The PDK used here is ASAP7 with modified .lib files: the timing, capacitance and power values were changed, while the .lef, .gds and wire RC files are unchanged. All results below are for the modified .lib, and differ from what the original PDK gives.

`src/rtl/uart_pkg.sv`:
```
// rtl/uart_pkg.sv - shared FSM state type and line constants for the UART transmitter
package uart_pkg;

    localparam int   UART_DATA_BITS  = 8;
    localparam logic UART_IDLE_LEVEL = 1'b1;

    typedef enum logic [2:0] {
        IDLE,
        START,
        DATA,
        PARITY,
        STOP
    } uart_state_e;

endpackage

```
`src/rtl/uart_tx_fifo_if.sv`:
```
// rtl/uart_tx_fifo_if.sv - CPU write strobe and serial/status signals of the UART transmitter
interface uart_tx_fifo_if;

    logic        wr_en;
    logic [31:0] wr_data;
    logic        txd;
    logic        busy;
    logic        fifo_full;
    logic        fifo_empty;
    logic        overflow;

    modport master (
        output wr_en,
        output wr_data,
        input  txd,
        input  busy,
        input  fifo_full,
        input  fifo_empty,
        input  overflow
    );

    modport slave (
        input  wr_en,
        input  wr_data,
        output txd,
        output busy,
        output fifo_full,
        output fifo_empty,
        output overflow
    );

endinterface

```
`src/rtl/sync_fifo.sv`:
```
// rtl/sync_fifo.sv - single-clock FIFO with registered full/empty flags and occupancy count
module sync_fifo
    import uart_pkg::*;
#(
    parameter int WIDTH = UART_DATA_BITS,
    parameter int DEPTH = 4
) (
    input  logic                   clk,
    input  logic                   reset,
    input  logic                   push,
    input  logic [WIDTH-1:0]       push_data,
    input  logic                   pop,
    output logic [WIDTH-1:0]       pop_data,
    output logic                   full,
    output logic                   empty,
    output logic [$clog2(DEPTH):0] count
);

    localparam int             AW      = $clog2(DEPTH);
    localparam int             CW      = AW + 1;
    localparam logic [CW-1:0]  DEPTH_C = CW'(DEPTH);

    if ((DEPTH < 2) || ((DEPTH & (DEPTH - 1)) != 0)) begin : g_bad_depth
        $error("sync_fifo: DEPTH must be a power of two and at least 2");
    end

    logic [WIDTH-1:0] mem [DEPTH];
    logic [AW-1:0]    wr_ptr;
    logic [AW-1:0]    rd_ptr;
    logic [CW-1:0]    count_next;
    logic             do_push;
    logic             do_pop;

    // A push into a full FIFO is still legal when the head leaves on the same edge
    assign do_pop     = pop && !empty;
    assign do_push    = push && (!full || do_pop);
    assign count_next = count + CW'(do_push) - CW'(do_pop);
    assign pop_data   = mem[rd_ptr];

    always_ff @(posedge clk) begin
        if (do_push) begin
            mem[wr_ptr] <= push_data;
        end
    end

    always_ff @(posedge clk) begin
        if (!reset) begin
            wr_ptr <= '0;
            rd_ptr <= '0;
            count  <= '0;
            full   <= 1'b0;
            empty  <= 1'b1;
        end else begin
            if (do_push) begin
                wr_ptr <= wr_ptr + 1'b1;
            end
            if (do_pop) begin
                rd_ptr <= rd_ptr + 1'b1;
            end
            count <= count_next;
            full  <= (count_next == DEPTH_C);
            empty <= (count_next == '0);
        end
    end

endmodule

```
`src/rtl/uart_tx_fifo.sv`:
```
// rtl/uart_tx_fifo.sv - FIFO-buffered UART transmitter, 8N1 LSB first
// Define UART_TX_PARITY_EN to insert an even-parity bit between data and stop.
module uart_tx_fifo
    import uart_pkg::*;
#(
    parameter int CLKS_PER_BIT = 868,
    parameter int FIFO_DEPTH   = 4
) (
    input  logic           clk,
    input  logic           reset,
    uart_tx_fifo_if.slave  bus
);

    localparam int            BW        = (CLKS_PER_BIT > 1) ? $clog2(CLKS_PER_BIT) : 1;
    localparam logic [BW-1:0] BAUD_LAST = BW'(CLKS_PER_BIT - 1);
    localparam int            IW        = $clog2(UART_DATA_BITS);
    localparam logic [IW-1:0] BIT_LAST  = IW'(UART_DATA_BITS - 1);
    localparam int            CW        = $clog2(FIFO_DEPTH) + 1;

    if (CLKS_PER_BIT < 2) begin : g_bad_baud
        $error("uart_tx_fifo: CLKS_PER_BIT must be at least 2");
    end

    uart_state_e               state;
    uart_state_e               state_next;
    logic [BW-1:0]             baud_cnt;
    logic [BW-1:0]             baud_next;
    logic [IW-1:0]             bit_idx;
    logic [IW-1:0]             bit_next;
    logic [UART_DATA_BITS-1:0] shift;
    logic [UART_DATA_BITS-1:0] shift_next;
`ifdef UART_TX_PARITY_EN
    logic                      parity_bit;
    logic                      parity_next;
`endif
    logic                      baud_last;
    logic                      pop;
    logic                      accept;
    logic                      overflow_q;
    logic                      txd_c;

    logic [UART_DATA_BITS-1:0] fifo_rdata;
    logic                      fifo_full;
    logic                      fifo_empty;
    logic [CW-1:0]             fifo_count;
    logic                      unused_wr_hi;

    assign unused_wr_hi = ^bus.wr_data[31:UART_DATA_BITS];

    assign accept = bus.wr_en && ((fifo_count < CW'(FIFO_DEPTH)) || pop);

    sync_fifo #(
        .WIDTH (UART_DATA_BITS),
        .DEPTH (FIFO_DEPTH)
    ) u_fifo (
        .clk       (clk),
        .reset     (reset),
        .push      (accept),
        .push_data (bus.wr_data[UART_DATA_BITS-1:0]),
        .pop       (pop),
        .pop_data  (fifo_rdata),
        .full      (fifo_full),
        .empty     (fifo_empty),
        .count     (fifo_count)
    );

    assign baud_last = (baud_cnt == BAUD_LAST);

    always_ff @(posedge clk) begin
        if (!reset) begin
            state      <= IDLE;
            baud_cnt   <= '0;
            bit_idx    <= '0;
            shift      <= '0;
`ifdef UART_TX_PARITY_EN
            parity_bit <= 1'b0;
`endif
            overflow_q <= 1'b0;
        end else begin
            state      <= state_next;
            baud_cnt   <= baud_next;
            bit_idx    <= bit_next;
            shift      <= shift_next;
`ifdef UART_TX_PARITY_EN
            parity_bit <= parity_next;
`endif
            if (bus.wr_en && !accept) begin
                overflow_q <= 1'b1;
            end
        end
    end

    // Popping in the last stop cycle starts the next frame with no idle gap
    always_comb begin
        state_next  = state;
        baud_next   = baud_cnt + 1'b1;
        bit_next    = bit_idx;
        shift_next  = shift;
`ifdef UART_TX_PARITY_EN
        parity_next = parity_bit;
`endif
        pop         = 1'b0;
        case (state)
            IDLE: begin
                baud_next = '0;
                if (!fifo_empty) begin
                    pop         = 1'b1;
                    shift_next  = fifo_rdata;
`ifdef UART_TX_PARITY_EN
                    parity_next = ^fifo_rdata;
`endif
                    state_next  = START;
                end
            end
            START: begin
                if (baud_last) begin
                    baud_next  = '0;
                    bit_next   = '0;
                    state_next = DATA;
                end
            end
            DATA: begin
                if (baud_last) begin
                    baud_next  = '0;
                    shift_next = shift >> 1;
                    if (bit_idx == BIT_LAST) begin
`ifdef UART_TX_PARITY_EN
                        state_next = PARITY;
`else
                        state_next = STOP;
`endif
                    end else begin
                        bit_next = bit_idx + 1'b1;
                    end
                end
            end
`ifdef UART_TX_PARITY_EN
            PARITY: begin
                if (baud_last) begin
                    baud_next  = '0;
                    state_next = STOP;
                end
            end
`endif
            STOP: begin
                if (baud_last) begin
                    baud_next = '0;
                    if (!fifo_empty) begin
                        pop         = 1'b1;
                        shift_next  = fifo_rdata;
`ifdef UART_TX_PARITY_EN
                        parity_next = ^fifo_rdata;
`endif
                        state_next  = START;
                    end else begin
                        state_next = IDLE;
                    end
                end
            end
            default: begin
                baud_next  = '0;
                state_next = IDLE;
            end
        endcase
    end

    always_comb begin
        txd_c = UART_IDLE_LEVEL;
        case (state)
            START:   txd_c = ~UART_IDLE_LEVEL;
            DATA:    txd_c = shift[0];
`ifdef UART_TX_PARITY_EN
            PARITY:  txd_c = parity_bit;
`endif
            default: txd_c = UART_IDLE_LEVEL;
        endcase
    end

    assign bus.txd        = txd_c;
    assign bus.busy       = (state != IDLE) || !fifo_empty;
    assign bus.fifo_full  = fifo_full;
    assign bus.fifo_empty = fifo_empty;
    assign bus.overflow   = overflow_q;

endmodule
```
`src/flat_wrapper.sv`:
```
// flat-port wrapper written by rule: the top's interface ports become plain ports
module uart_tx_fifo_flat import uart_pkg::*;
#(
    parameter int CLKS_PER_BIT = 868,
    parameter int FIFO_DEPTH   = 4
)
  (clk, reset, bus_wr_en, bus_wr_data, bus_txd, bus_busy, bus_fifo_full, bus_fifo_empty, bus_overflow);
  uart_tx_fifo_if bus_i ();
  input  logic clk;
  input  logic reset;
  input wire logic [$bits(bus_i.wr_en)-1:0] bus_wr_en;
  input wire logic [$bits(bus_i.wr_data)-1:0] bus_wr_data;
  output wire logic [$bits(bus_i.txd)-1:0] bus_txd;
  output wire logic [$bits(bus_i.busy)-1:0] bus_busy;
  output wire logic [$bits(bus_i.fifo_full)-1:0] bus_fifo_full;
  output wire logic [$bits(bus_i.fifo_empty)-1:0] bus_fifo_empty;
  output wire logic [$bits(bus_i.overflow)-1:0] bus_overflow;
  assign bus_i.wr_en = bus_wr_en;
  assign bus_i.wr_data = bus_wr_data;
  assign bus_txd = bus_i.txd;
  assign bus_busy = bus_i.busy;
  assign bus_fifo_full = bus_i.fifo_full;
  assign bus_fifo_empty = bus_i.fifo_empty;
  assign bus_overflow = bus_i.overflow;
  uart_tx_fifo #(.CLKS_PER_BIT(CLKS_PER_BIT), .FIFO_DEPTH(FIFO_DEPTH)) u_core (.clk(clk), .reset(reset), .bus(bus_i));
endmodule
```
`config.mk`:
```
export PLATFORM = asap7
export DESIGN_NAME = uart_tx_fifo_flat
export DESIGN_NICKNAME = d
export VERILOG_FILES = /design/src/rtl/uart_pkg.sv /design/src/rtl/uart_tx_fifo_if.sv /design/src/rtl/sync_fifo.sv /design/src/rtl/uart_tx_fifo.sv /design/src/flat_wrapper.sv
export SDC_FILE = /design/constraint.sdc
export NUM_CORES = 1
export LEC_CHECK = 0
export BC_NLDM_LIB_FILES = /design/modified/asap7sc7p5t_AO_RVT_FF_nldm_211120.lib /design/modified/asap7sc7p5t_INVBUF_RVT_FF_nldm_220122.lib /design/modified/asap7sc7p5t_OA_RVT_FF_nldm_211120.lib /design/modified/asap7sc7p5t_SIMPLE_RVT_FF_nldm_211120.lib /design/modified/asap7sc7p5t_SEQ_RVT_FF_nldm_220123.lib
export BUFFER_PORTS_ARGS = -buffer_cell BUFx2_ASAP7_75t_R
export CAP_MARGIN = 20
export CORE_UTILIZATION = 30
export CORNER = BC
export DETAILED_ROUTE_END_ITERATION = 6
export GPL_ROUTABILITY_DRIVEN = 0
export GPL_TIMING_DRIVEN = 0
export SYNTH_ARGS = -nofsm -noshare
export SYNTH_HDL_FRONTEND = slang
export SYNTH_SLANG_ARGS = --single-unit
```
`constraint.sdc`:
```
# times in ps, capacitances in fF
create_clock -name clk -period 216 [get_ports clk]
set_input_delay 10.8 -clock clk [delete_from_list [all_inputs] [get_ports clk]]
set_output_delay 10.8 -clock clk [all_outputs]
set_load 2 [all_outputs]
```
`asap7_excerpts/config.mk`:
```
# Some lines of asap7/config.mk
# The design's config.mk overrides what is set with ?=.
export DONT_USE_CELLS          = *x1p*_ASAP7* *xp*_ASAP7*
export DONT_USE_CELLS          += SDF* ICG*
export PLACE_DENSITY ?= 0.60
export MIN_ROUTING_LAYER       ?= M2
export MIN_CLK_ROUTING_LAYER   ?= M4
export MAX_ROUTING_LAYER       ?= M7
```
`asap7_excerpts/tech.lef`:
```
# Some lines of asap7/lef/asap7_tech_1x_201209.lef
LAYER M2
  TYPE ROUTING ;
  DIRECTION HORIZONTAL ;
  WIDTH 0.018 ;
  PITCH 0.045 0.036 ;
END M2
LAYER M3
  TYPE ROUTING ;
  DIRECTION VERTICAL ;
  PITCH 0.036 ;
  WIDTH 0.018 ;
END M3
LAYER M4
  TYPE ROUTING ;
  DIRECTION HORIZONTAL ;
  PITCH 0.048 ;
  WIDTH 0.024 ;
END M4
LAYER M5
  TYPE ROUTING ;
  DIRECTION VERTICAL ;
  PITCH 0.048 ;
  WIDTH 0.024 ;
END M5
LAYER M6
  TYPE ROUTING ;
  DIRECTION HORIZONTAL ;
  PITCH 0.064 ;
  WIDTH 0.032 ;
END M6
LAYER M7
  TYPE ROUTING ;
  DIRECTION VERTICAL ;
  PITCH 0.064 ;
  WIDTH 0.032 ;
  TYPE ROUTING ;
  DIRECTION VERTICAL ;
END M7
# Some lines of asap7/lef/asap7sc7p5t_28_R_1x_220121a.lef
SITE asap7sc7p5t
  CLASS CORE ;
  SIZE 0.054 BY 0.270 ;
END asap7sc7p5t
```
`asap7_excerpts/setRC.tcl`:
```
# Some lines of asap7/setRC.tcl
# kohm/um and fF/um, for estimates until the routed wires are extracted.
set_layer_rc -layer M2 -resistance 4.62311E-02 -capacitance 1.84542E-01
set_layer_rc -layer M3 -resistance 3.63251E-02 -capacitance 1.53955E-01
set_layer_rc -layer M4 -resistance 2.03083E-02 -capacitance 1.89434E-01
set_layer_rc -layer M5 -resistance 1.93005E-02 -capacitance 1.71593E-01
set_layer_rc -layer M6 -resistance 1.18619E-02 -capacitance 1.76146E-01
set_layer_rc -layer M7 -resistance 1.25311E-02 -capacitance 1.47030E-01
set_wire_rc -signal -resistance 3.23151E-02 -capacitance 1.73323E-01
set_wire_rc -clock -resistance 5.13971E-02 -capacitance 1.44549E-01
```
`asap7_excerpts/modified/cells.lib`:
```
/* Modified .lib (not the original ASAP7 values) */
/* Excerpt of the modified library that the flow read. It holds, for a selection of cell families,
   the type with the most instances after synthesis of the first run. Some cells of the worst setup
   path after layout of the first run are included. Delay tables are given for some arcs of that
   path, cut to the rows and columns near its slews and loads. Where several tables fit an arc's
   edges, the slowest sets its delay; tables that set no delay on this path are left out. Further
   tables are examples, with their first few index points only. Units and nominal conditions, the
   same in each file, are given once. Other cells, attributes and tables are omitted. */
/* /design/modified/asap7sc7p5t_AO_RVT_FF_nldm_211120.lib (modified) */
library (asap7sc7p5t_AO_RVT_FF_nldm_211120) {
  delay_model : table_lookup;
  capacitive_load_unit (1,ff);
  leakage_power_unit : "1pW";
  time_unit : "1ps";
  voltage_unit : "1V";
  nom_voltage : 0.77;
  lu_table_template (delay_template_7x7_x1) {
    variable_1 : input_net_transition;
    variable_2 : total_output_net_capacitance;
  }
  power_lut_template (power_template_7x7_x1) {
    variable_1 : input_transition_time;
    variable_2 : total_output_net_capacitance;
  }
  cell (AO21x1_ASAP7_75t_R) {
    area : 0.08748;
    leakage_power () {
      value : 146.807;
    }
    pin (Y) {
      direction : output;
      function : "(A1 * A2) + (B)";
      max_capacitance : 46.08;
      internal_power () {
        related_pin : "B";
        when : "(!A1 * !A2)";
        rise_power (power_template_7x7_x1) {
          index_1 ("5, 10, 20");
          index_2 ("0.72, 1.44, 2.88");
          values ( \
            "0.0784747, 0.0821665, 0.0853681", \
            "0.0747067, 0.0777445, 0.0810583", \
            "0.0725004, 0.0752541, 0.0787538" \
          );
        }
      }
    }
    pin (A1) {
      direction : input;
      capacitance : 0.880411;
    }
    pin (A2) {
      direction : input;
      capacitance : 0.900526;
    }
    pin (B) {
      direction : input;
      capacitance : 0.900937;
    }
  }
  cell (AO21x2_ASAP7_75t_R) {
    area : 0.10206;
    pin (Y) {
      direction : output;
      function : "(A1 * A2) + (B)";
      max_capacitance : 92.16;
      timing () {
        related_pin : "A1";
        timing_sense : positive_unate;
        timing_type : combinational;
        cell_fall (delay_template_7x7_x1) {
          index_1 ("10, 20, 40");
          index_2 ("1.44, 2.88");
          values ( \
            "16.7922, 19.0052", \
            "19.6265, 21.8014", \
            "24.2423, 26.5063" \
          );
        }
      }
    }
    pin (A1) {
      direction : input;
      capacitance : 0.879882;
    }
    pin (A2) {
      direction : input;
      capacitance : 0.902492;
    }
    pin (B) {
      direction : input;
      capacitance : 0.902852;
    }
  }
}
/* /design/modified/asap7sc7p5t_INVBUF_RVT_FF_nldm_220122.lib (modified) */
library (asap7sc7p5t_INVBUF_RVT_FF_nldm_211120) {
  lu_table_template (delay_template_7x7_x1) {
    variable_1 : input_net_transition;
    variable_2 : total_output_net_capacitance;
  }
  cell (BUFx2_ASAP7_75t_R) {
    area : 0.0729;
    leakage_power () {
      value : 88.7182;
    }
    pin (Y) {
      direction : output;
      function : "A";
      max_capacitance : 92.16;
    }
    pin (A) {
      direction : input;
      capacitance : 0.571272;
    }
  }
  cell (BUFx6f_ASAP7_75t_R) {
    area : 0.1458;
    pin (Y) {
      direction : output;
      function : "A";
      max_capacitance : 184.32;
      timing () {
        related_pin : "A";
        timing_sense : positive_unate;
        timing_type : combinational;
        cell_rise (delay_template_7x7_x1) {
          index_1 ("5, 10, 20, 40");
          index_2 ("2.88, 5.76, 11.52");
          values ( \
            "7.49033, 8.62846, 10.5966", \
            "8.54598, 9.67835, 11.6294", \
            "10.2446, 11.3901, 13.3495", \
            "12.5716, 13.7492, 15.7578" \
          );
        }
      }
    }
    pin (A) {
      direction : input;
      capacitance : 1.31983;
    }
  }
  cell (INVx1_ASAP7_75t_R) {
    area : 0.04374;
    leakage_power () {
      value : 32.6162;
    }
    pin (Y) {
      direction : output;
      function : "!A";
      max_capacitance : 46.08;
      timing () {
        related_pin : "A";
        timing_sense : negative_unate;
        timing_type : combinational;
        cell_rise (delay_template_7x7_x1) {
          index_1 ("5, 10");
          index_2 ("0.72, 1.44");
          values ( \
            "5.40546, 7.46082", \
            "6.94372, 9.21103" \
          );
        }
      }
    }
    pin (A) {
      direction : input;
      capacitance : 0.793111;
    }
  }
}
/* /design/modified/asap7sc7p5t_OA_RVT_FF_nldm_211120.lib (modified) */
library (asap7sc7p5t_OA_RVT_FF_nldm_211120) {
  lu_table_template (delay_template_7x7_x1) {
    variable_1 : input_net_transition;
    variable_2 : total_output_net_capacitance;
  }
  cell (OA211x2_ASAP7_75t_R) {
    area : 0.11664;
    leakage_power () {
      value : 175.792;
    }
    pin (Y) {
      direction : output;
      function : "(A1 * B * C) + (A2 * B * C)";
      max_capacitance : 92.16;
      timing () {
        related_pin : "A1";
        timing_sense : positive_unate;
        timing_type : combinational;
        cell_rise (delay_template_7x7_x1) {
          index_1 ("5, 10");
          index_2 ("1.44, 2.88");
          values ( \
            "20.327, 23.3557", \
            "21.8176, 24.7459" \
          );
        }
      }
    }
    pin (A1) {
      direction : input;
      capacitance : 0.568224;
    }
    pin (A2) {
      direction : input;
      capacitance : 0.59894;
    }
    pin (B) {
      direction : input;
      capacitance : 0.458868;
    }
    pin (C) {
      direction : input;
      capacitance : 0.469624;
    }
  }
}
/* /design/modified/asap7sc7p5t_SIMPLE_RVT_FF_nldm_211120.lib (modified) */
library (asap7sc7p5t_SIMPLE_RVT_FF_nldm_250407) {
  lu_table_template (delay_template_7x7) {
    variable_1 : input_net_transition;
    variable_2 : total_output_net_capacitance;
  }
  power_lut_template (power_template_7x7) {
    variable_1 : input_transition_time;
    variable_2 : total_output_net_capacitance;
  }
  cell (AND3x1_ASAP7_75t_R) {
    area : 0.08748;
    pin (Y) {
      direction : output;
      function : "(A * B * C)";
      max_capacitance : 46.08;
      timing () {
        related_pin : "C";
        timing_sense : positive_unate;
        timing_type : combinational;
        cell_rise (delay_template_7x7) {
          index_1 ("5, 10, 20");
          index_2 ("0.72, 1.44");
          values ( \
            "14.0502, 16.1863", \
            "14.5993, 16.7315", \
            "15.5821, 17.7215" \
          );
        }
      }
    }
    pin (A) {
      direction : input;
      capacitance : 0.685988;
    }
    pin (B) {
      direction : input;
      capacitance : 0.643069;
    }
    pin (C) {
      direction : input;
      capacitance : 0.677688;
    }
  }
  cell (AND4x1_ASAP7_75t_R) {
    area : 0.10206;
    cell_leakage_power : 80.9292;
    leakage_power () {
      value : 80.9292;
    }
    pin (Y) {
      direction : output;
      function : "(A * B * C * D)";
      max_capacitance : 46.08;
      internal_power () {
        related_pin : "D";
        rise_power (power_template_7x7) {
          index_1 ("5, 10, 20");
          index_2 ("0.72, 1.44, 2.88");
          values ( \
            "0.379889, 0.387086, 0.398959", \
            "0.370126, 0.377184, 0.388578", \
            "0.359767, 0.365863, 0.376208" \
          );
        }
      }
    }
    pin (A) {
      direction : input;
      capacitance : 0.69047;
    }
    pin (B) {
      direction : input;
      capacitance : 0.644552;
    }
    pin (C) {
      direction : input;
      capacitance : 0.642717;
    }
    pin (D) {
      direction : input;
      capacitance : 0.661559;
    }
  }
  cell (FAx1_ASAP7_75t_R) {
    area : 0.20412;
    cell_leakage_power : 181.788;
    leakage_power () {
      value : 181.788;
    }
    pin (CON) {
      direction : output;
      function : "(!A * !B) + (!A * !CI) + (!B * !CI)";
      max_capacitance : 46.08;
      timing () {
        related_pin : "A";
        timing_sense : negative_unate;
        timing_type : combinational;
        when : "(B * !CI)";
        cell_rise (delay_template_7x7) {
          index_1 ("10, 20");
          index_2 ("1.44, 2.88");
          values ( \
            "15.3544, 21.3535", \
            "17.3362, 23.3504" \
          );
        }
      }
    }
    pin (SN) {
      direction : output;
      function : "(A * B * !CI) + (A * !B * CI) + (!A * B * CI) + (!A * !B * !CI)";
      max_capacitance : 46.08;
    }
    pin (A) {
      direction : input;
      capacitance : 2.53367;
    }
    pin (B) {
      direction : input;
      capacitance : 2.78006;
    }
    pin (CI) {
      direction : input;
      capacitance : 2.0476;
    }
  }
  cell (NAND2x1_ASAP7_75t_R) {
    area : 0.08748;
    cell_leakage_power : 134.362;
    leakage_power () {
      value : 134.362;
    }
    pin (Y) {
      direction : output;
      function : "(!A) + (!B)";
      max_capacitance : 46.08;
      timing () {
        related_pin : "A";
        timing_sense : negative_unate;
        timing_type : combinational;
        cell_rise (delay_template_7x7) {
          index_1 ("5, 10, 20");
          index_2 ("0.72, 1.44, 2.88");
          values ( \
            "6.82435, 8.58634, 12.0114", \
            "8.2667, 10.0392, 13.4876", \
            "10.819, 12.928, 16.5123" \
          );
        }
      }
    }
    pin (A) {
      direction : input;
      capacitance : 1.39188;
    }
    pin (B) {
      direction : input;
      capacitance : 1.39391;
    }
  }
  cell (NOR2x1_ASAP7_75t_R) {
    area : 0.08748;
    cell_leakage_power : 46.7904;
    leakage_power () {
      value : 46.7904;
    }
    pin (Y) {
      direction : output;
      function : "(!A * !B)";
      max_capacitance : 46.08;
      timing () {
        related_pin : "A";
        timing_sense : negative_unate;
        timing_type : combinational;
        cell_rise (delay_template_7x7) {
          index_1 ("5, 10, 20");
          index_2 ("0.72, 1.44");
          values ( \
            "4.66781, 5.96741", \
            "5.50625, 6.84733", \
            "6.58643, 8.18536" \
          );
        }
      }
    }
    pin (A) {
      direction : input;
      capacitance : 1.27464;
    }
    pin (B) {
      direction : input;
      capacitance : 1.2919;
    }
  }
  cell (OR3x1_ASAP7_75t_R) {
    area : 0.08748;
    cell_leakage_power : 90.2803;
    leakage_power () {
      value : 90.2803;
    }
    pin (Y) {
      direction : output;
      function : "(A) + (B) + (C)";
      max_capacitance : 46.08;
      timing () {
        related_pin : "A";
        timing_sense : positive_unate;
        timing_type : combinational;
        cell_rise (delay_template_7x7) {
          index_1 ("5, 10, 20");
          index_2 ("0.72, 1.44");
          values ( \
            "7.28944, 8.80825", \
            "8.31631, 9.83704", \
            "9.71893, 11.2616" \
          );
        }
      }
    }
    pin (A) {
      direction : input;
      capacitance : 0.810582;
    }
    pin (B) {
      direction : input;
      capacitance : 0.760352;
    }
    pin (C) {
      direction : input;
      capacitance : 0.801372;
    }
  }
  cell (XNOR2x2_ASAP7_75t_R) {
    area : 0.16038;
    pin (Y) {
      direction : output;
      function : "(A * B) + (!A * !B)";
      max_capacitance : 92.16;
      timing () {
        related_pin : "B";
        timing_sense : negative_unate;
        timing_type : combinational;
        when : "!A";
        cell_fall (delay_template_7x7) {
          index_1 ("20, 40, 80");
          index_2 ("1.44, 2.88, 5.76");
          values ( \
            "22.1363, 24.209, 27.617", \
            "24.2506, 26.3043, 29.683", \
            "27.2103, 29.2485, 32.6414" \
          );
        }
      }
    }
    pin (A) {
      direction : input;
      capacitance : 1.5476;
    }
    pin (B) {
      direction : input;
      capacitance : 1.45051;
    }
  }
  cell (XOR2x2_ASAP7_75t_R) {
    area : 0.16038;
    cell_leakage_power : 264.97;
    leakage_power () {
      value : 264.97;
    }
    pin (Y) {
      direction : output;
      function : "(A * !B) + (!A * B)";
      max_capacitance : 92.16;
    }
    pin (A) {
      direction : input;
      capacitance : 1.42403;
    }
    pin (B) {
      direction : input;
      capacitance : 1.54689;
    }
  }
}
/* /design/modified/asap7sc7p5t_SEQ_RVT_FF_nldm_220123.lib (modified) */
library (asap7sc7p5t_SEQ_RVT_FF_nldm_220123) {
  lu_table_template (delay_template_7x7) {
    variable_1 : input_net_transition;
    variable_2 : total_output_net_capacitance;
  }
  power_lut_template (passive_power_template_7x1) {
    variable_1 : input_transition_time;
  }
  cell (DFFHQNx1_ASAP7_75t_R) {
    area : 0.2916;
    leakage_power () {
      value : 275.777;
    }
    pin (QN) {
      direction : output;
      function : "IQN";
      max_capacitance : 46.08;
      timing () {
        related_pin : "CLK";
        timing_sense : non_unate;
        timing_type : rising_edge;
        cell_rise (delay_template_7x7) {
          index_1 ("10, 20");
          index_2 ("0.72, 1.44");
          values ( \
            "26.1426, 28.5783", \
            "28.0399, 30.5065" \
          );
        }
      }
    }
    pin (CLK) {
      direction : input;
      capacitance : 0.568991;
      internal_power () {
        when : "(!D * !QN)";
        fall_power (passive_power_template_7x1) {
          index_1 ("5, 10");
          values ( \
            "0.656944, 0.651641" \
          );
        }
      }
    }
    pin (D) {
      direction : input;
      capacitance : 0.677272;
    }
    ff (IQN,IQNN) {
      clocked_on : "CLK";
      next_state : "!D";
    }
  }
}
```
# results with the modified .lib
* The excerpt's cells in the synthesized netlist of the first run
** Instances and area
- DFFHQNx1 :: count 68, total area 19.829 um2
- INVx1 :: count 57, total area 2.493 um2
- AO21x1 :: count 41, total area 3.587 um2
- AND4x1 :: count 39, total area 3.980 um2
- NAND2x1 :: count 31, total area 2.712 um2
- OA211x2 :: count 25, total area 2.916 um2
- AND3x1 :: count 20, total area 1.750 um2
- BUFx2 :: count 19, total area 1.385 um2
- OR3x1 :: count 15, total area 1.312 um2
- AO21x2 :: count 11, total area 1.123 um2
- NOR2x1 :: count 7, total area 0.612 um2
- XOR2x2 :: count 3, total area 0.481 um2
- BUFx6f :: count 3, total area 0.437 um2
- XNOR2x2 :: count 2, total area 0.321 um2
- FAx1 :: count 1, total area 0.204 um2
- types not in the excerpt (27) :: count 72, total area 9.200 um2
- total :: count 414, total area 52.342 um2

* Worst setup path after layout of the first run, arc by arc
Loads are pin plus wire capacitance. Wire resistance can move a delay away from a plain table lookup.
** Start of the path
- Path type :: flip-flop to flip-flop
- Launch clock arrival :: 31.2 ps
** Arcs
- DFFHQNx1 :: pins CLK to QN, edges rise to rise, wire delay to the input 0.0 ps, input slew 13.9 ps, load 1.33 fF, cell delay 28.9 ps
- BUFx6f :: pins A to Y, edges rise to rise, wire delay to the input 0.0 ps, input slew 12.2 ps, load 11.22 fF, cell delay 11.3 ps
- AND3x4 :: pins B to Y, edges rise to rise, wire delay to the input 1.2 ps, input slew 11.1 ps, load 6.03 fF, cell delay 20.0 ps
- AND3x2 :: pins B to Y, edges rise to rise, wire delay to the input 0.9 ps, input slew 13.3 ps, load 3.22 fF, cell delay 20.9 ps
- AOI221x1 :: pins A1 to Y, edges rise to fall, wire delay to the input 0.3 ps, input slew 13.1 ps, load 1.72 fF, cell delay 16.9 ps
- AO21x2 :: pins A1 to Y, edges fall to fall, wire delay to the input 0.1 ps, input slew 24.6 ps, load 2.67 fF, cell delay 22.5 ps
- FAx1 :: pins A to CON, edges fall to rise, wire delay to the input 0.2 ps, input slew 10.3 ps, load 1.51 fF, cell delay 15.7 ps
- XNOR2x2 :: pins B to Y, edges rise to fall, wire delay to the input 0.1 ps, input slew 26.3 ps, load 1.35 fF, cell delay 22.6 ps
- XNOR2x2 :: pins B to Y, edges fall to rise, wire delay to the input 0.1 ps, input slew 6.8 ps, load 2.35 fF, cell delay 17.7 ps
- AO21x1 :: pins A2 to Y, edges rise to rise, wire delay to the input 0.2 ps, input slew 9.4 ps, load 0.91 fF, cell delay 12.6 ps
- AND3x1 :: pins C to Y, edges rise to rise, wire delay to the input 0.1 ps, input slew 8.0 ps, load 0.74 fF, cell delay 14.4 ps
** At the end point
- Data arrival time :: 238.1 ps
- Required time :: 243.2 ps
- Path slack :: 5.1 ps

# results with the modified .lib
==> run_summary.xml, run 1 <==
<?xml version="1.0" encoding="UTF-8"?>
<metrics>
  <group name="cts">
    <metric name="numCtsBuffers" unit="">9</metric>
    <metric name="clock_tree.root_cell" unit="">BUFx4_ASAP7_75t_R</metric>
    <metric name="cts_tree" unit="">done</metric>
    <metric name="worstSkewPairLatency" unit="ps">32</metric>
    <metric name="clkTransAtPathRegs" unit="ps">14</metric>
    <metric name="cts_max_path_buffers" unit="">2</metric>
    <metric name="clock_sinks" unit="">68</metric>
    <metric name="clock_tree.htree_level_count" unit="">3</metric>
  </group>
  <group name="synthesis">
    <metric name="synth-main-ff-cell" unit="">DFFHQNx1_ASAP7_75t_R</metric>
    <metric name="yosysWarningCount" unit="">1</metric>
    <metric name="synth_top_cells_by_area" unit="">DFFHQNx1_ASAP7_75t_R (38%), AND4x1_ASAP7_75t_R (7.6%), AO21x1_ASAP7_75t_R (6.9%)</metric>
    <metric name="synth_cell_types" unit="">42</metric>
    <metric name="synth-async-reset-ratio" unit="%">0</metric>
    <metric name="yosys.area_share.xor_xnor" unit="%">1.53</metric>
    <metric name="synthDominantCellAreaShare" unit="%">37.9</metric>
    <metric name="synth-compound-area-share" unit="%">22.6</metric>
    <metric name="synth_adder_area_share" unit="%">0.390</metric>
    <metric name="synth_comb_area_leader" unit="">simple AND/OR/NAND/NOR gates</metric>
    <metric name="synthCells" unit="">414</metric>
    <metric name="synth_area" unit="um^2">52.3</metric>
    <metric name="synth-seq-area-share" unit="%">37.9</metric>
    <metric name="syn-mean-instance-area" unit="um^2">0.126</metric>
    <metric name="library_cell_with_the_highest_instance_count_after_synthesis" unit="">DFFHQNx1_ASAP7_75t_R</metric>
    <metric name="synth.top_cells.by_count" unit="">DFFHQNx1_ASAP7_75t_R (68), INVx1_ASAP7_75t_R (57), AO21x1_ASAP7_75t_R (41)</metric>
    <metric name="synth_top_cell_by_area" unit="">DFFHQNx1_ASAP7_75t_R</metric>
    <metric name="syn_nets" unit="">450</metric>
    <metric name="synth-seq-cells" unit="">68</metric>
    <metric name="post_synth_and_or_nand_nor_area_fraction" unit="%">27.0</metric>
  </group>
  <group name="worst_setup_path">
    <metric name="cp_data_arrival_time" unit="ps">238</metric>
    <metric name="launching_element_type_of_the_critical_path" unit="">flop</metric>
    <metric name="setup.worst_path.class" unit="">flop to flop</metric>
    <metric name="timing.critical_path.fanout_max" unit="">9</metric>
    <metric name="worst-endpoint-required" unit="ps">243</metric>
    <metric name="crit_path_end_kind" unit="">flop</metric>
  </group>
  <group name="power_and_ir_drop">
    <metric name="p_per_area" unit="mW/mm^2">41200</metric>
    <metric name="power.internal" unit="uW">1370</metric>
    <metric name="power" unit="uW">2400</metric>
    <metric name="pwr-share-seq" unit="%">35.0</metric>
    <metric name="vdd_ir_drop_max" unit="mV">5.78</metric>
    <metric name="total_leakage_power" unit="uW">0.0567</metric>
    <metric name="pwr-share-clk" unit="%">13.8</metric>
    <metric name="switching_share" unit="%">43.0</metric>
    <metric name="part_of_the_power_in_combinational_logic" unit="%">51.2</metric>
    <metric name="power_switching" unit="uW">1030</metric>
  </group>
  <group name="layout">
    <metric name="layout-drive-gt1-share" unit="%">34.0</metric>
    <metric name="multi_input_comb_area" unit="um^2">27.0</metric>
    <metric name="seq_area" unit="um^2">19.8</metric>
    <metric name="layout.core_utilization" unit="%">34.1</metric>
    <metric name="filler_cell_count" unit="">822</metric>
    <metric name="flow.area_growth_from_synthesis" unit="%">11.3</metric>
    <metric name="antenna_cells" unit="">0</metric>
    <metric name="fin_nets" unit="">481</metric>
  </group>
  <group name="sta">
    <metric name="maxSlewViolCount" unit="">0</metric>
    <metric name="finalHoldViolCount" unit="">0</metric>
    <metric name="timing.final.crit_share" unit="%">97.6</metric>
    <metric name="timing.final.crit_period" unit="ps">211</metric>
    <metric name="achievable-frequency" unit="MHz">4740</metric>
    <metric name="tightest_slew" unit="ps">48.0</metric>
    <metric name="slew_headroom" unit="%">85.0</metric>
    <metric name="rsz0062_at_grt" unit="">false</metric>
    <metric name="worst_clock_skew" unit="ps">2.64</metric>
    <metric name="setup_violations" unit="">0</metric>
  </group>
  <group name="floorplan">
    <metric name="fp.dieArea" unit="um^2">231</metric>
    <metric name="top_level_ports" unit="">40</metric>
    <metric name="start_util" unit="%">30.7</metric>
    <metric name="die_width" unit="um">15.2</metric>
    <metric name="chipHeight" unit="um">15.2</metric>
    <metric name="rows" unit="">48</metric>
    <metric name="core-area" unit="um^2">171</metric>
  </group>
  <group name="worst_hold_path">
    <metric name="worst_hold_path_type" unit="">primary input to flop</metric>
  </group>
  <group name="routing">
    <metric name="num_vias" unit="">3611</metric>
    <metric name="mean_routed_wirelength_per_cell" unit="um">1.83</metric>
    <metric name="firstDrtPassIters" unit="">3</metric>
    <metric name="detail_route.drc_violations" unit="">0</metric>
    <metric name="initialDrtViolationCount" unit="">71</metric>
    <metric name="detail_route.wirelength" unit="um">997</metric>
    <metric name="via_per_inst" unit="">6.61</metric>
    <metric name="antenna_violating_nets_post_route" unit="">0</metric>
  </group>
  <group name="placement">
    <metric name="place.port_buffers" unit="">13</metric>
    <metric name="post-dp-hpwl" unit="um">735</metric>
  </group>
  <group name="global_routing">
    <metric name="first_global_vias" unit="">3235</metric>
    <metric name="global_route.usage.total" unit="%">5.36</metric>
    <metric name="grt_remaining_overflow" unit="">0</metric>
    <metric name="grt_start_max_net_pins" unit="">14</metric>
    <metric name="grt_first_pass_wirelength" unit="um">1600</metric>
  </group>
  <group name="run">
    <metric name="cap_viol_max_count" unit="">0</metric>
  </group>
  <group name="run_status">
    <metric name="status" unit="">finished, final reports clean</metric>
  </group>
</metrics>
## worst max-delay path, cell delays in order (launching register included)
cell                  delay [ps]
DFFHQNx1_ASAP7_75t_R          29
BUFx6f_ASAP7_75t_R            11
AND3x4_ASAP7_75t_R            20
AND3x2_ASAP7_75t_R            21
AOI221x1_ASAP7_75t_R          17
AO21x2_ASAP7_75t_R            22
FAx1_ASAP7_75t_R              16
XNOR2x2_ASAP7_75t_R           23
XNOR2x2_ASAP7_75t_R           18
AO21x1_ASAP7_75t_R            13
AND3x1_ASAP7_75t_R            14
## area by class of cell
| type | instances | share of cell area [%] |
|---|---|---|
| multi-input cells | 258 | 46.4 |
| flip-flops and latches | 68 | 34.1 |
| clock inverters | 7 | 1.08 |
| repair buffers | 20 | 2.58 |
| well taps | 96 | 4.81 |
| plain buffers | 30 | 5.03 |
| clock buffers | 9 | 1.58 |
| inverters | 58 | 4.41 |
## through the flow
stage	setup slack (ps)	cells	setup TNS, ps	hold slack [ps]	instance area (um^2)
finish	5.11	546	0	0.834	58.2
global route	0.448	546	0	0.0921	58.2
CTS	0.0948	543	0	0.203	57.9
detailed placement	-5.60	523	-9.92	34.1	56.1
global placement	-5.09	523	-8.88	33.9	56.1
floorplan	0.761	414	0	22.7	52.3
## cells in the final DEF, fill, tap and decap left out, types with 2 or more instances in the layout
cell type	Yosys	routed
DFFHQNx1_ASAP7_75t_R	68	67
INVx1_ASAP7_75t_R	57	57
AO21x1_ASAP7_75t_R	41	40
AND4x1_ASAP7_75t_R	39	39
BUFx2_ASAP7_75t_R	19	36
NAND2x1_ASAP7_75t_R	31	31
OA211x2_ASAP7_75t_R	25	25
AND3x1_ASAP7_75t_R	20	19
OR3x1_ASAP7_75t_R	15	15
OA21x2_ASAP7_75t_R	14	14
AO21x2_ASAP7_75t_R	11	12
AND2x2_ASAP7_75t_R	11	11
BUFx4_ASAP7_75t_R	0	9
NOR2x1_ASAP7_75t_R	7	7
BUFx3_ASAP7_75t_R	4	7
AOI21x1_ASAP7_75t_R	6	6
NAND3x2_ASAP7_75t_R	4	4
OAI21x1_ASAP7_75t_R	4	4
OR2x2_ASAP7_75t_R	4	4
BUFx6f_ASAP7_75t_R	3	3
INVx3_ASAP7_75t_R	1	3
XOR2x2_ASAP7_75t_R	3	3
INVx5_ASAP7_75t_R	0	3
AND5x1_ASAP7_75t_R	2	2
BUFx4f_ASAP7_75t_R	2	2
AND3x2_ASAP7_75t_R	1	2
OR5x1_ASAP7_75t_R	2	2
BUFx12f_ASAP7_75t_R	2	2
AO22x1_ASAP7_75t_R	2	2
XNOR2x2_ASAP7_75t_R	2	2
INVx4_ASAP7_75t_R	0	2
## registers in the layout, indices dropped and copies added, names as in the netlist, 2 cells and up, named ones only
signal / flops
u_core.u_fifo.wr_ptr: 2
u_core.state: 3
u_core.u_fifo.mem: 32
u_core.baud_cnt: 10
u_core.bit_idx: 3
u_core.shift: 8
u_core.u_fifo.rd_ptr: 2
u_core.u_fifo.count: 3
## timing repair
| action | 4_1_cts | 5_1_grt |
|---|---|---|
| endpoints found under the hold margin | 5 | 1 |
| setup endpoints to repair | 2 | 2 |
| resized for setup | 0 | 3 |
| setup buffers | 1 | 2 |
| hold buffers | 3 | 1 |
| pin swaps | 0 | 3 |
## path summary, 6_finish.rpt
check                                              startpoint                                 to  slack [ps]  cells past startpoint
worst max-delay path             u_core.state[1]$_SDFFE_PN0P_     u_core.u_fifo.empty$_SDFF_PN1_           5                     10
worst min-delay path                           bus_wr_data[3]  u_core.u_fifo.mem[3][3]$_DFFE_PP_         0.8                      3
worst max register to register   u_core.state[1]$_SDFFE_PN0P_     u_core.u_fifo.empty$_SDFF_PN1_           5                     10
worst min register to register  u_core.baud_cnt[0]$_SDFF_PP0_      u_core.baud_cnt[0]$_SDFF_PP0_          37                      2
## kinds of logic after synthesis
kind of cell / count (synthesis)
buffers and inverters: 88
AOI/OAI and AO/OA: 111
xor gates and xnor gates: 5
and+or+nand+nor: 141
DFF: 68
adders and majority gates: 1
## power by group through the flow
stage	Clock (uW)	Combinational, uW	Sequential, uW
6_report	331	1230	840
5_1_grt	349	1290	849
4_1_cts	336	1220	840
3_5_place_dp	0	1210	856
3_3_place_gp	0	1210	855
2_1_floorplan	0	1090	842
## metal layers
| metal | global-route usage (%) | vias up | routed length, um |
|---|---|---|---|
| M7 | 0 | - | 0 |
| M6 | 0 | 0 | 0 |
| M5 | 1.84 | 0 | 24 |
| M4 | 1.19 | 22 | 54 |
| M3 | 10.2 | 142 | 477 |
| M2 | 13.0 | 1947 | 441 |
| M1 | - | 1500 | - |
Power figures use the tool's default switching activity.
==> run 2, diff against run 1 <==
==> constraint.sdc (replaced) <==
# times in ps, capacitances in fF
create_clock -name clk -period 216 [get_ports clk]
set_input_delay 43.2 -clock clk [delete_from_list [all_inputs] [get_ports clk]]
set_output_delay 43.2 -clock clk [all_outputs]
set_load 2 [all_outputs]
# results with the modified .lib
==> run_summary.xml, run 2 (synthesis gave the netlist of run 1 again) <==
<?xml version="1.0" encoding="UTF-8"?>
<metrics>
  <group name="sta">
    <metric name="timing.final.crit_share" unit="%">97.8</metric>
    <metric name="setup_violations" unit="">0</metric>
    <metric name="worst_clock_skew" unit="ps">2.44</metric>
    <metric name="maxSlewViolCount" unit="">0</metric>
    <metric name="final.hold.worst_slack" unit="ps">33.4</metric>
    <metric name="fin_setup_tns" unit="ps">0</metric>
    <metric name="achievable-frequency" unit="MHz">4730</metric>
    <metric name="postLayoutSetupSlackWorst" unit="ps">4.79</metric>
    <metric name="slew_headroom" unit="%">84.3</metric>
    <metric name="rsz0062_at_grt" unit="">false</metric>
    <metric name="tightest_slew" unit="ps">50.2</metric>
    <metric name="finalHoldViolCount" unit="">0</metric>
    <metric name="timing.final.crit_period" unit="ps">211</metric>
  </group>
  <group name="worst_setup_path">
    <metric name="cp.buffers_inverters" unit="">1</metric>
    <metric name="cpMostUsedCell" unit="">XNOR2x2_ASAP7_75t_R</metric>
    <metric name="cpPeakStageDelay" unit="ps">29</metric>
    <metric name="setup.worst_path.class" unit="">flop to flop</metric>
    <metric name="crit_path_max_delay_family" unit="">simple AND/OR/NAND/NOR gates</metric>
    <metric name="critical-path-slowest-cell" unit="">DFFHQNx1_ASAP7_75t_R</metric>
    <metric name="worstPathCellList" unit="">BUFx6f -&gt; AND3x4 -&gt; AND3x2 -&gt; AOI221x1 -&gt; AO21x2 -&gt; FAx1 -&gt; XNOR2x2 -&gt; XNOR2x2 -&gt; AO21x1 -&gt; AND3x1</metric>
    <metric name="crit_path_end_kind" unit="">flop</metric>
    <metric name="worst-endpoint-required" unit="ps">243</metric>
    <metric name="cp_data_arrival_time" unit="ps">238</metric>
    <metric name="launching_element_type_of_the_critical_path" unit="">flop</metric>
    <metric name="timing.critical_path.fanout_max" unit="">9</metric>
  </group>
  <group name="cts">
    <metric name="clock_tree.htree_level_count" unit="">3</metric>
    <metric name="cts_max_path_buffers" unit="">2</metric>
    <metric name="worstSkewPairLatency" unit="ps">32</metric>
    <metric name="numCtsBuffers" unit="">9</metric>
    <metric name="clock_tree.root_cell" unit="">BUFx4_ASAP7_75t_R</metric>
    <metric name="clkTransAtPathRegs" unit="ps">14</metric>
    <metric name="cts_tree" unit="">done</metric>
    <metric name="clock_sinks" unit="">68</metric>
    <metric name="post_cts_resize_count" unit="">0</metric>
  </group>
  <group name="routing">
    <metric name="firstDrtPassIters" unit="">4</metric>
    <metric name="m4RoutedLength" unit="um">52</metric>
    <metric name="mean_routed_wirelength_per_cell" unit="um">1.83</metric>
    <metric name="dr_wl_m3" unit="um">478</metric>
    <metric name="num_vias" unit="">3660</metric>
    <metric name="initialDrtViolationCount" unit="">70</metric>
    <metric name="route.layer.m2.wl" unit="um">439</metric>
    <metric name="detail_route.wirelength" unit="um">994</metric>
    <metric name="antenna_violating_nets_post_route" unit="">0</metric>
    <metric name="detail_route.drc_violations" unit="">0</metric>
    <metric name="via_per_inst" unit="">6.74</metric>
  </group>
  <group name="power_and_ir_drop">
    <metric name="total_leakage_power" unit="uW">0.0565</metric>
    <metric name="p_per_area" unit="mW/mm^2">41100</metric>
    <metric name="vdd_ir_drop_max" unit="mV">7.56</metric>
    <metric name="power" unit="uW">2380</metric>
  </group>
  <group name="layout">
    <metric name="instances_no_fill" unit="">543</metric>
    <metric name="largestRegisters" unit="">u_core.u_fifo.mem x32, u_core.baud_cnt x10, u_core.shift x8</metric>
    <metric name="filler_cell_count" unit="">818</metric>
    <metric name="number_of_flip_flops_under_the_largest_register_name" unit="">32</metric>
    <metric name="antenna_cells" unit="">0</metric>
    <metric name="layout.cells.most_common" unit="">DFFHQNx1_ASAP7_75t_R</metric>
    <metric name="flow.area_growth_from_synthesis" unit="%">10.6</metric>
    <metric name="layout-drive-gt1-share" unit="%">33.3</metric>
    <metric name="biggest_register" unit="">u_core.u_fifo.mem</metric>
    <metric name="final_cell_mix" unit="">DFFHQNx1_ASAP7_75t_R (68), INVx1_ASAP7_75t_R (57), AO21x1_ASAP7_75t_R (40)</metric>
    <metric name="fin_nets" unit="">478</metric>
  </group>
  <group name="run">
    <metric name="cap_viol_max_count" unit="">0</metric>
  </group>
  <group name="floorplan">
    <metric name="core-area" unit="um^2">171</metric>
    <metric name="die_width" unit="um">15.2</metric>
    <metric name="chipHeight" unit="um">15.2</metric>
    <metric name="fp.dieArea" unit="um^2">231</metric>
    <metric name="rows" unit="">48</metric>
    <metric name="top_level_ports" unit="">40</metric>
    <metric name="start_util" unit="%">30.7</metric>
  </group>
  <group name="global_routing">
    <metric name="first_global_vias" unit="">3315</metric>
    <metric name="grt_first_pass_wirelength" unit="um">1600</metric>
    <metric name="grt_start_max_net_pins" unit="">13</metric>
    <metric name="global_route.usage.total" unit="%">5.36</metric>
    <metric name="grt_remaining_overflow" unit="">0</metric>
  </group>
  <group name="run_status">
    <metric name="status" unit="">finished, final reports clean</metric>
  </group>
  <group name="placement">
    <metric name="post-dp-hpwl" unit="um">739</metric>
    <metric name="place.detailed.instances" unit="">523</metric>
    <metric name="placement.setup.worst_slack" unit="ps">-8.33</metric>
    <metric name="place.port_buffers" unit="">13</metric>
  </group>
  <group name="worst_hold_path">
    <metric name="worst_hold_path_type" unit="">primary input to flop</metric>
  </group>
</metrics>
==> run 2: worst reg2reg max path, stage delays in order (launching register included) <==
cell and delay, ps:
DFFHQNx1_ASAP7_75t_R 29, BUFx6f_ASAP7_75t_R 11, AND3x4_ASAP7_75t_R 21, AND3x2_ASAP7_75t_R 22, AOI221x1_ASAP7_75t_R 17, AO21x2_ASAP7_75t_R 23
FAx1_ASAP7_75t_R 16, XNOR2x2_ASAP7_75t_R 23, XNOR2x2_ASAP7_75t_R 18, AO21x1_ASAP7_75t_R 13, AND3x1_ASAP7_75t_R 14
==> run 2: metrics by stage <==
step | area [um^2] | utilization [%]
2_1_floorplan | 52.4 | -
3_3_place_gp | 56.1 | 32.9
3_5_place_dp | 56.1 | 32.9
4_1_cts | 57.6 | 33.8
5_1_grt | 57.9 | 33.9
6_report | 57.9 | 33.9
==> run 2: final cells by class <==
type                            instances  area [um^2]  area share [%]
Multi-Input combinational cell        258         27.0            46.7
Sequential cell                        68         19.8            34.2
Buffer                                 30         2.93            5.06
Tap cell                               96         2.80            4.84
Inverter                               58         2.57            4.43
Timing Repair Buffer                   17         1.30            2.24
Clock buffer                            9        0.919            1.59
Clock inverter                          7        0.510           0.881
==> run 2: routing by layer <==
| metal | vias up | part of all wire [%] | GRT usage [%] |
|---|---|---|---|
| M7 | - | 0 | 0 |
| M6 | 0 | 0 | 0 |
| M5 | 0 | 2.4 | 1.79 |
| M4 | 20 | 5.2 | 1.15 |
| M3 | 126 | 48 | 10.6 |
| M2 | 2021 | 44 | 12.6 |
| M1 | 1493 | - | - |
==> run 2: path summary, 6_finish.rpt <==
check / start / to / slack, ps / cells after the start
min reg2reg: u_core.baud_cnt[0]$_SDFF_PP0_ / u_core.baud_cnt[0]$_SDFF_PP0_ / 37 / 2
min: bus_wr_data[0] / u_core.u_fifo.mem[1][0]$_DFFE_PP_ / 33 / 3
max: u_core.state[1]$_SDFFE_PN0P_ / u_core.u_fifo.empty$_SDFF_PN1_ / 5 / 10
max reg2reg: u_core.state[1]$_SDFFE_PN0P_ / u_core.u_fifo.empty$_SDFF_PN1_ / 5 / 10
==> run 2: power breakdown <==
part / leakage, uW / total [uW] / switching, uW / internal, uW
combinational: 0.0354 / 1220 / 701 / 523
sequential: 0.0200 / 840 / 113 / 727
clock: 0.00104 / 315 / 204 / 110
==> run 2: repair_timing <==
action / CTS / global route
hold buffers: 0 / 0
endpoints found under the setup margin: 2 / 2
setup buffers: 1 / 3
pin swaps: 0 / 1
